$ cat config.mk
export PLATFORM = ihp-sg13g2
export DESIGN_NAME = count_capture
export DESIGN_NICKNAME = d
export VERILOG_FILES = /design/src/rtl/count_capture_pkg.sv /design/src/rtl/ts_fifo.sv /design/src/rtl/count_capture.sv
export SDC_FILE = /design/constraint.sdc
export NUM_CORES = 1
export LEC_CHECK = 0
export BUFFER_PORTS_ARGS = -buffer_cell sg13g2_buf_2
export CAP_MARGIN = 20
export CORE_ASPECT_RATIO = 1.25
export CORE_MARGIN = 22
export CORE_UTILIZATION = 43
export DETAILED_ROUTE_END_ITERATION = 8
export SLEW_MARGIN = 20
export SYNTH_ARGS = -nofsm -noshare
export SYNTH_HDL_FRONTEND = slang
export SYNTH_HIERARCHICAL = 1
export SYNTH_SLANG_ARGS = --single-unit
$ cat constraint.sdc
create_clock -name clk -period 2.2 [get_ports clk]
set_input_delay 0.11 -clock clk [delete_from_list [all_inputs] [get_ports clk]]
set_output_delay 0.11 -clock clk [all_outputs]
set_load 0.01 [all_outputs]
$ cat src/rtl/count_capture_pkg.sv
// Shared types and constants for the count_capture timestamp stage.
package count_capture_pkg;

    localparam int CNT_W = 8;
    localparam logic [CNT_W-1:0] DROP_CNT_MAX = 8'hFF;

    typedef enum logic {
        CAP_DISARMED = 1'b0,
        CAP_ARMED    = 1'b1
    } cap_state_t;

endpackage

$ cat src/rtl/ts_fifo.sv
// Fall-through FIFO for captured timestamps: dout shows the head entry, zero while empty.
module ts_fifo #(
    parameter int W     = 16,
    parameter int DEPTH = 4
) (
    input  logic         clk,
    input  logic         rst_n,
    input  logic         push,
    input  logic         pop,
    input  logic [W-1:0] din,
    output logic [W-1:0] dout,
    output logic         full,
    output logic         empty
);

    localparam int AW = (DEPTH > 1) ? $clog2(DEPTH) : 1;

    logic [W-1:0]  mem [DEPTH];
    logic [AW-1:0] rd_ptr;
    logic [AW-1:0] wr_ptr;
    logic [AW:0]   used;
    logic          do_push;
    logic          do_pop;

    assign full    = (used == (AW+1)'(DEPTH));
    assign empty   = (used == '0);
    assign do_pop  = pop & ~empty;
    // A push into a full FIFO still succeeds when the head leaves in the same cycle.
    assign do_push = push & (~full | do_pop);
    assign dout    = empty ? '0 : mem[rd_ptr];

    always_ff @(posedge clk) begin
        if (!rst_n) begin
            rd_ptr <= '0;
            wr_ptr <= '0;
            used   <= '0;
        end else begin
            if (do_push) wr_ptr <= wr_ptr + AW'(1);
            if (do_pop)  rd_ptr <= rd_ptr + AW'(1);
            case ({do_push, do_pop})
                2'b10:   used <= used + (AW+1)'(1);
                2'b01:   used <= used - (AW+1)'(1);
                default: used <= used;
            endcase
        end
    end

    always_ff @(posedge clk) begin
        if (do_push) mem[wr_ptr] <= din;
    end

endmodule

$ cat src/rtl/count_capture.sv
// Timestamp capture: epoch-extended counter latched on event edges and queued for the reader.
// Optional drop counter is built when COUNT_CAPTURE_DROP_CNT_EN is defined.
module count_capture
    import count_capture_pkg::*;
#(
    parameter int EPOCH_W  = 8,
    parameter int DEPTH    = 4,
    parameter int ONE_SHOT = 0
) (
    input  logic                     clk,
    input  logic                     rst_n,
    input  logic [CNT_W-1:0]         count,
    input  logic                     overflow,
    input  logic                     event_in,
    input  logic                     arm,
    input  logic                     disarm,
    output logic                     armed,
    output logic [EPOCH_W+CNT_W-1:0] ts_data,
    output logic                     ts_valid,
    input  logic                     ts_ready,
    output logic                     lost,
    input  logic                     lost_clr,
    output logic [CNT_W-1:0]         drop_cnt
);

    localparam int TS_W = EPOCH_W + CNT_W;

    logic [EPOCH_W-1:0] epoch;
    logic               event_q;
    logic               event_edge;
    cap_state_t         state;
    cap_state_t         state_next;
    logic               push_req;
    logic               push_ok;
    logic               pop;
    logic               drop;
    logic               fifo_full;
    logic               fifo_empty;

    assign event_edge = event_in & ~event_q;
    assign armed      = (state == CAP_ARMED);
    assign ts_valid   = ~fifo_empty;
    assign pop        = ts_valid & ts_ready;
    assign push_req   = event_edge & armed;
    assign push_ok    = push_req & (~fifo_full | pop);
    assign drop       = push_req & fifo_full & ~pop;

    // event_q resets high so a level held through reset is not seen as an edge.
    always_ff @(posedge clk) begin
        if (!rst_n) begin
            epoch   <= '0;
            event_q <= 1'b1;
            state   <= CAP_DISARMED;
        end else begin
            event_q <= event_in;
            state   <= state_next;
            if (overflow) epoch <= epoch + EPOCH_W'(1);
        end
    end

    always_comb begin
        state_next = state;
        if (disarm) begin
            state_next = CAP_DISARMED;
        end else if (state == CAP_DISARMED) begin
            if (arm) state_next = CAP_ARMED;
        end else if ((ONE_SHOT != 0) && push_ok) begin
            state_next = CAP_DISARMED;
        end
    end

    always_ff @(posedge clk) begin
        if (!rst_n) begin
            lost <= 1'b0;
        end else if (drop) begin
            lost <= 1'b1;
        end else if (lost_clr) begin
            lost <= 1'b0;
        end
    end

`ifdef COUNT_CAPTURE_DROP_CNT_EN
    logic [CNT_W-1:0] drop_q;

    always_ff @(posedge clk) begin
        if (!rst_n) begin
            drop_q <= '0;
        end else if (lost_clr) begin
            drop_q <= drop ? CNT_W'(1) : '0;
        end else if (drop && (drop_q != DROP_CNT_MAX)) begin
            drop_q <= drop_q + CNT_W'(1);
        end
    end

    assign drop_cnt = drop_q;
`else
    assign drop_cnt = '0;
`endif

    ts_fifo #(
        .W     (TS_W),
        .DEPTH (DEPTH)
    ) u_fifo (
        .clk   (clk),
        .rst_n (rst_n),
        .push  (push_ok),
        .pop   (pop),
        .din   ({epoch, count}),
        .dout  (ts_data),
        .full  (fifo_full),
        .empty (fifo_empty)
    );

endmodule

### Yosys cells after proc, flatten, opt, wreduce, memory -nomap -nowiden

Memories as Yosys holds them, arrays and structs flattened. A register that Yosys moved wholly into a read port is not among the register bits.
Index checks and enable logic that the tools add are counted.
W data, S select, Z words.

| word-level totals | value |
|---|---|
| output and inout port bits | 27 |
| register bits | 18 |
| memories | 1 |
| input bits | 16 |
| RAM bits | 64 |

| operators by class | value |
|---|---|
| mux-type cells | 10 |
| add/sub/neg operators | 5 |
| reductions and logical operators | 4 |
| bitwise logic cells | 15 |
| equal/unequal tests | 3 |

Memory list:

| memory | words | width | rd ports | clocked after Yosys merged registers in | wr ports | RTL line | text |
|---|---|---|---|---|---|---|---|
| u_fifo.mem | 4 | 16 | 1 | 1 | 1 | ts_fifo.sv:18 | `logic [W-1:0] mem [DEPTH];` |

Operators by type and width:

| kind | count |
|---|---|
| $mux W16 | 1 |
| $add A8 B1 Y8 const B | 1 |
| $and A1 B1 Y1 | 8 |
| $mux W1 | 6 |
| $pmux W3 S2 | 1 |
| $not A1 Y1 | 5 |
| $add A2 B1 Y2 const B | 2 |
| $mux W2 | 2 |
| $reduce_bool A2 Y1 | 2 |
| $add A3 B1 Y3 const B | 1 |
| $eq A3 B3 Y1 const B | 1 |
| $logic_not A3 Y1 | 1 |
| $sub A3 B1 Y3 const B | 1 |
| $eq A2 B1 Y1 const B | 1 |
| $eq A2 B2 Y1 const B | 1 |
| $or A1 B1 Y1 | 2 |
| $reduce_or A2 Y1 | 1 |

### Depth between registers and ports, before layout

| logic depth | value |
|---|---|
| word-level depth | 8 |
| mapped depth | 12 |

### Modules after synthesis

Netlist, hierarchy kept.

By module, submodules not included:

| module | sequential area each (um^2) | instances | area an instance (um^2) | cells each |
|---|---|---|---|---|
| ts_fifo | 3576.2 | 1 | 6159.9 | 228 |
| count_capture | 538.9 | 1 | 1005.2 | 62 |

### Worst setup path after synthesis

Ideal clock, no wire load.

| timing | value |
|---|---|
| path type | reg2reg |
| from | register u_fifo.used[1] |
| to | memory u_fifo.mem[3][12] |
| arrival time | 1753 ps |
| clock period less this slack | 1875 ps |
| path buffers | 4 |
| path slack | 325 ps |
| stages on the path, launching flop included | 13 |
| data required time | 2078 ps |
| library setup time | 122 ps |
| cell sequence | dfrbpq_1 -> buf_16 -> nor3_2 -> buf_1 -> nor2b_1 -> nor2_1 -> nor2_1 -> nand2_1 -> a21oi_1 -> and2_1 -> buf_2 -> buf_2 -> mux2_1 |

| on the way | value |
|---|---|
| word-level cells in the longest chain between the ends | 8 |
| elaborated cells on any way between the ends | 12 |
| those cells by class | 1 x eq/ne; 2 x mux; 8 x bitwise; 1 x reduce/logical |

Ends and longest elaborated chain:

| what | RTL line | text |
|---|---|---|
| start: declaration | ts_fifo.sv:21 | `logic [AW:0] used;` |
| start signal: assignment | ts_fifo.sv:41 | `2'b10: used <= used + (AW+1)'(1);` |
| start signal: assignment | ts_fifo.sv:42 | `2'b01: used <= used - (AW+1)'(1);` |
| start signal: assignment | ts_fifo.sv:43 | `default: used <= used;` |
| $logic_not A3 Y1 | ts_fifo.sv:26 | `assign empty = (used == '0);` |
| via fifo_empty | count_capture.sv:38 | `logic fifo_empty;` |
| $not A1 Y1 | count_capture.sv:42 | `assign ts_valid = ~fifo_empty;` |
| $and A1 B1 Y1 | count_capture.sv:43 | `assign pop = ts_valid & ts_ready;` |
| via pop | count_capture.sv:35 | `logic pop;` |
| $or A1 B1 Y1 | count_capture.sv:45 | `assign push_ok = push_req & (~fifo_full \| pop);` |
| $and A1 B1 Y1 | count_capture.sv:45 |  |
| via push_ok | count_capture.sv:34 | `logic push_ok;` |
| $and A1 B1 Y1 | ts_fifo.sv:29 | `assign do_push = push & (~full \| do_pop);` |
| $mux W1 | ts_fifo.sv:49 | `if (do_push) mem[wr_ptr] <= din;` |
| $mux W1 (implied by the code) | ts_fifo.sv:49 |  |
| end: declaration | ts_fifo.sv:18 |  |

The timed path passes the listed nets, and every way through them passes these cells.

### Worst setup path in the final report

| timing | value |
|---|---|
| from | register u_fifo.used[2] |
| to | memory u_fifo.mem[1][13] |

Same word-level chain as after synthesis.

==> summary.md <==
| Metric | Value |
|---|---|
| Pin count of the biggest net entering global routing | `17` |
| Max Fclk | `515 MHz` |
| CP arrival | `2.11 ns` |
| Via count normalized by instance count | `5.44` |
| Remaining routing DRC violations | `0` |
| Critical path fanouts, max | `8` |
| Number of max-fanout violations in the final report | `1` |
| Antenna violations before repair | `0` |
| Worst setup path category | `reg2reg` |
| Average cell area after synthesis | `24.7 um2` |
| Portion of total power attributed to sequential cells | `0.555` |
| TritonCTS clock tree | `done` |
| Final period util | `0.882` |
| LEAKAGE | `529 nW` |
| Synthesis-stage register bit count | `84` |
| Detailed-routing wirelength on Metal2 | `6500 um` |
| Total via count after detailed routing | `2436` |
| Latest clock arrival within the worst-skew pair | `0.29 ns` |
| Fraction of the yosys area taken by sequential cells | `0.574` |
| Inserted tap cell count | `0` |
| Die Span Y | `188 um` |
| Signed area change from the synthesized netlist to the final layout | `24.5%` |
| Violations in the final reports | `max-fanout violations` |
| Required time reported for the critical path endpoint | `around 2.4 ns` |
| Final slew viol count | `0` |
| Layout Skew | `0.00508 ns` |
| Total congestion overflow after global routing | `0` |
| Initial standard-cell utilization of the core | `0.433` |
| Final setup TNS | `0 ns` |
| Shortest clock period the worst path allows after layout | `roughly 1.9 ns` |
| Internal power | `0.00331 W` |
| Maximum clock path buffer count | `2` |
| Net count, final | `roughly 450` |
| Number of endpoints with negative hold slack in the final report | `0` |
| Antenna-violating nets left | `0` |
| Estimated wirelength of the detail-placed design | `8660 um` |
| Full die area | `0.0300 mm2` |
| Overall routing resource usage | `0.0550` |
| Count of pins on the block boundary | `43` |
| Layout fillers | `885` |
| Worst Max-Slew Pin Slew | `0.325 ns` |
| NetSw | `~0.00055 W` |
| Vias in the first global route | `2668` |
| GPL Wtd Cong | `0.501` |
| Worst relative slew slack | `0.871` |
| Total power density per cell area | `433 mW/mm2` |
| Routed wl Metal4 | `215 um` |
| Placeable core region | `0.0165 mm2` |
| Post-cts resize count | `0` |
| Warnings, synthesis | `4` |
| Die X | `159 um` |
| Run status | `finished with violations` |
| Post-detailed-route wirelength per cell | `approximately 26 um` |
| Buffer cell driving the clock tree root | `buf_8` |
| Clock Power Share | `0.413` |
| Number of maximum-capacitance constraint violations | `0` |
| Standard-cell rows | `38` |
| Largest vdd supply drop | `7.81 mV` |
| Number of levels the H-tree was split into | `4` |
| # setup viols final | `0` |
| Syn Std Cell Area | `0.00717 mm2` |
| Inserted Clock Buffers | `17` |
| Count of input and output buffers | `34` |
| Setup repair after global routing missed its margin | `no` |
| Net Sw Frac | `0.143` |
| First DRT Iteration DRCs | `88` |
| Clock Pin Slew Worst Setup and Hold Paths | `0.03 ns` |
| Share of final-layout standard cells stronger than drive strength 1 | `0.154` |
| Overall power | `0.00386 W` |
| Global-route wire length before repair | `18100 um` |
| Routed length on Metal3 | `4880 um` |
| Total number of clock tree sinks | `84` |
| Post-synthesis cell count | `290` |
| Combinational group share of total power | `0.032` |
| Category of the worst setup path launch point | `flop` |
| Routed wire length | `11600 um` |
| Kind of path behind the tightest hold check | `in2reg` |
| Cell variety after synth | `30` |
| Diode insertion count for antenna repair | `0` |
| DR pass1 iterations | `4` |
| Kind of end point of the critical path | `flop` |
-- worst max-delay path: stages (launching register included) --
cell and delay [ns]:
dfrbpq_1 0.26, nor3_2 0.08, nor2b_1 0.17, nor2_1 0.07, nor2_1 0.22, nand2_1 0.11, a21oi_1 0.14, and2_1 0.23
buf_1 0.31, mux2_1 0.23
-- synthesized netlist by cell type --
cell type | count | area [um2]
a21oi_1 | 8 | 72.6
a22oi_1 | 1 | 10.8
and2_1 | 8 | 72.6
buf_1 | 11 | 79.8
buf_16 | 1 | 45.4
buf_2 | 5 | 45.4
buf_4 | 2 | 29.0
buf_8 | 2 | 47.2
dfrbpq_1 | 84 | 4120
inv_1 | 6 | 32.7
mux2_1 | 52 | 943
mux2_2 | 12 | 240
mux4_1 | 16 | 610
nand2_1 | 6 | 43.5
nand2b_1 | 4 | 36.3
nand2b_2 | 1 | 14.5
nand3_1 | 3 | 27.2
nand3b_1 | 2 | 25.4
nand4_1 | 3 | 32.7
nor2_1 | 9 | 65.3
nor2b_1 | 20 | 181
nor3_1 | 2 | 18.1
nor3_2 | 3 | 49.0
o21ai_1 | 10 | 90.7
or2_1 | 1 | 9.07
or3_1 | 6 | 76.2
tiehi | 2 | 14.5
tielo | 1 | 7.26
xnor2_1 | 6 | 87.1
xor2_1 | 3 | 43.5
-- power groups by stage --
stage | Combinational, W | Clock, W | Sequential [W]
floorplan | 0.0000972 | 0 | 0.00215
global placement | 0.000116 | 0 | 0.00216
detailed placement | 0.000117 | 0 | 0.00216
CTS | 0.000122 | 0.00163 | 0.00214
global route | 0.000138 | 0.00168 | 0.00215
finish | 0.000125 | 0.00159 | 0.00214
-- final timing paths --
check                                      to                        start  depth (start not counted)  slack (ns)
hold / removal               armed$_SDFF_PP0_                          arm                          3        0.01
setup reg to reg  u_fifo/mem[1][13]$_DFFE_PP_  u_fifo/used[2]$_SDFFE_PN0P_                          9        0.26
setup / recovery  u_fifo/mem[1][13]$_DFFE_PP_  u_fifo/used[2]$_SDFFE_PN0P_                          9        0.26
hold reg to reg             lost$_SDFFE_PN0P_            lost$_SDFFE_PN0P_                          2        0.30
-- metrics by stage --
stage | setup slack, ns | cells | area, um2 | hold WS (ns) | utilization
2_1_floorplan | 0.325 | 379 | 7810 | 0.169 | -
3_3_place_gp | 0.327 | 415 | 8040 | 0.232 | 0.486
3_5_place_dp | 0.292 | 415 | 8040 | 0.238 | 0.486
4_1_cts | 0.275 | 448 | 8920 | 0.00265 | 0.539
5_1_grt | 0.0631 | 448 | 8920 | 0.00185 | 0.539
6_report | 0.259 | 448 | 8920 | 0.0135 | 0.539
-- sequential cells by signal (all words and copies together) (netlist names), named ones only --
name           flops
armed              1
epoch              8
event_q            1
lost               1
u_fifo/mem        64
u_fifo/rd_ptr      2
u_fifo/used        3
u_fifo/wr_ptr      2
-- layer usage --
layer	global-route usage	vias to the layer above	part of all wire
Metal5	0	-	0
Metal3	0.0827	32	0.42
Metal2	0.145	1085	0.56
Metal4	0	0	0.019
Metal1	-	1319	-
-- layout by cell type (no fill, tap or decap) --
master	count
a21oi_1	8
a22oi_1	1
and2_1	8
buf_1	21
buf_16	16
buf_2	36
buf_8	1
dfrbpq_1	84
dlygate4sd3_1	4
inv_1	18
mux2_1	52
mux2_2	12
mux4_1	16
nand2_1	6
nand2b_1	4
nand2b_2	1
nand3_1	3
nand3b_1	2
nand4_1	3
nor2_1	9
nor2b_1	20
nor3_1	2
nor3_2	3
o21ai_1	10
or2_1	1
or3_1	6
tiehi	84
tielo	8
xnor2_1	6
xor2_1	3
-- cell type report --
class,instances,area (um2),share of cell area
clock buffers,17,749,0.0840
clock inverters,12,65.3,0.00732
inverters,6,32.7,0.00366
multi-input cells,176,2750,0.308
flip-flops and latches,84,4120,0.461
tie cells,92,668,0.0748
repair buffers,61,544,0.0610
-- cells by family after synthesis --
family / synth area share
flip-flops: 0.574
multiplexers: 0.250
AND/OR/NAND/NOR: 0.0909
buffers and inverters: 0.0390
AO/OA/AOI/OAI: 0.0243
XOR/XNOR: 0.0182
other: 0.00304
-- repair_timing --
item,in CTS,in global routing
hold buffers,4,0
setup buffers,0,0
endpoints found under the hold margin,4,0
Note: power is estimated with default switching activity, not from simulation.
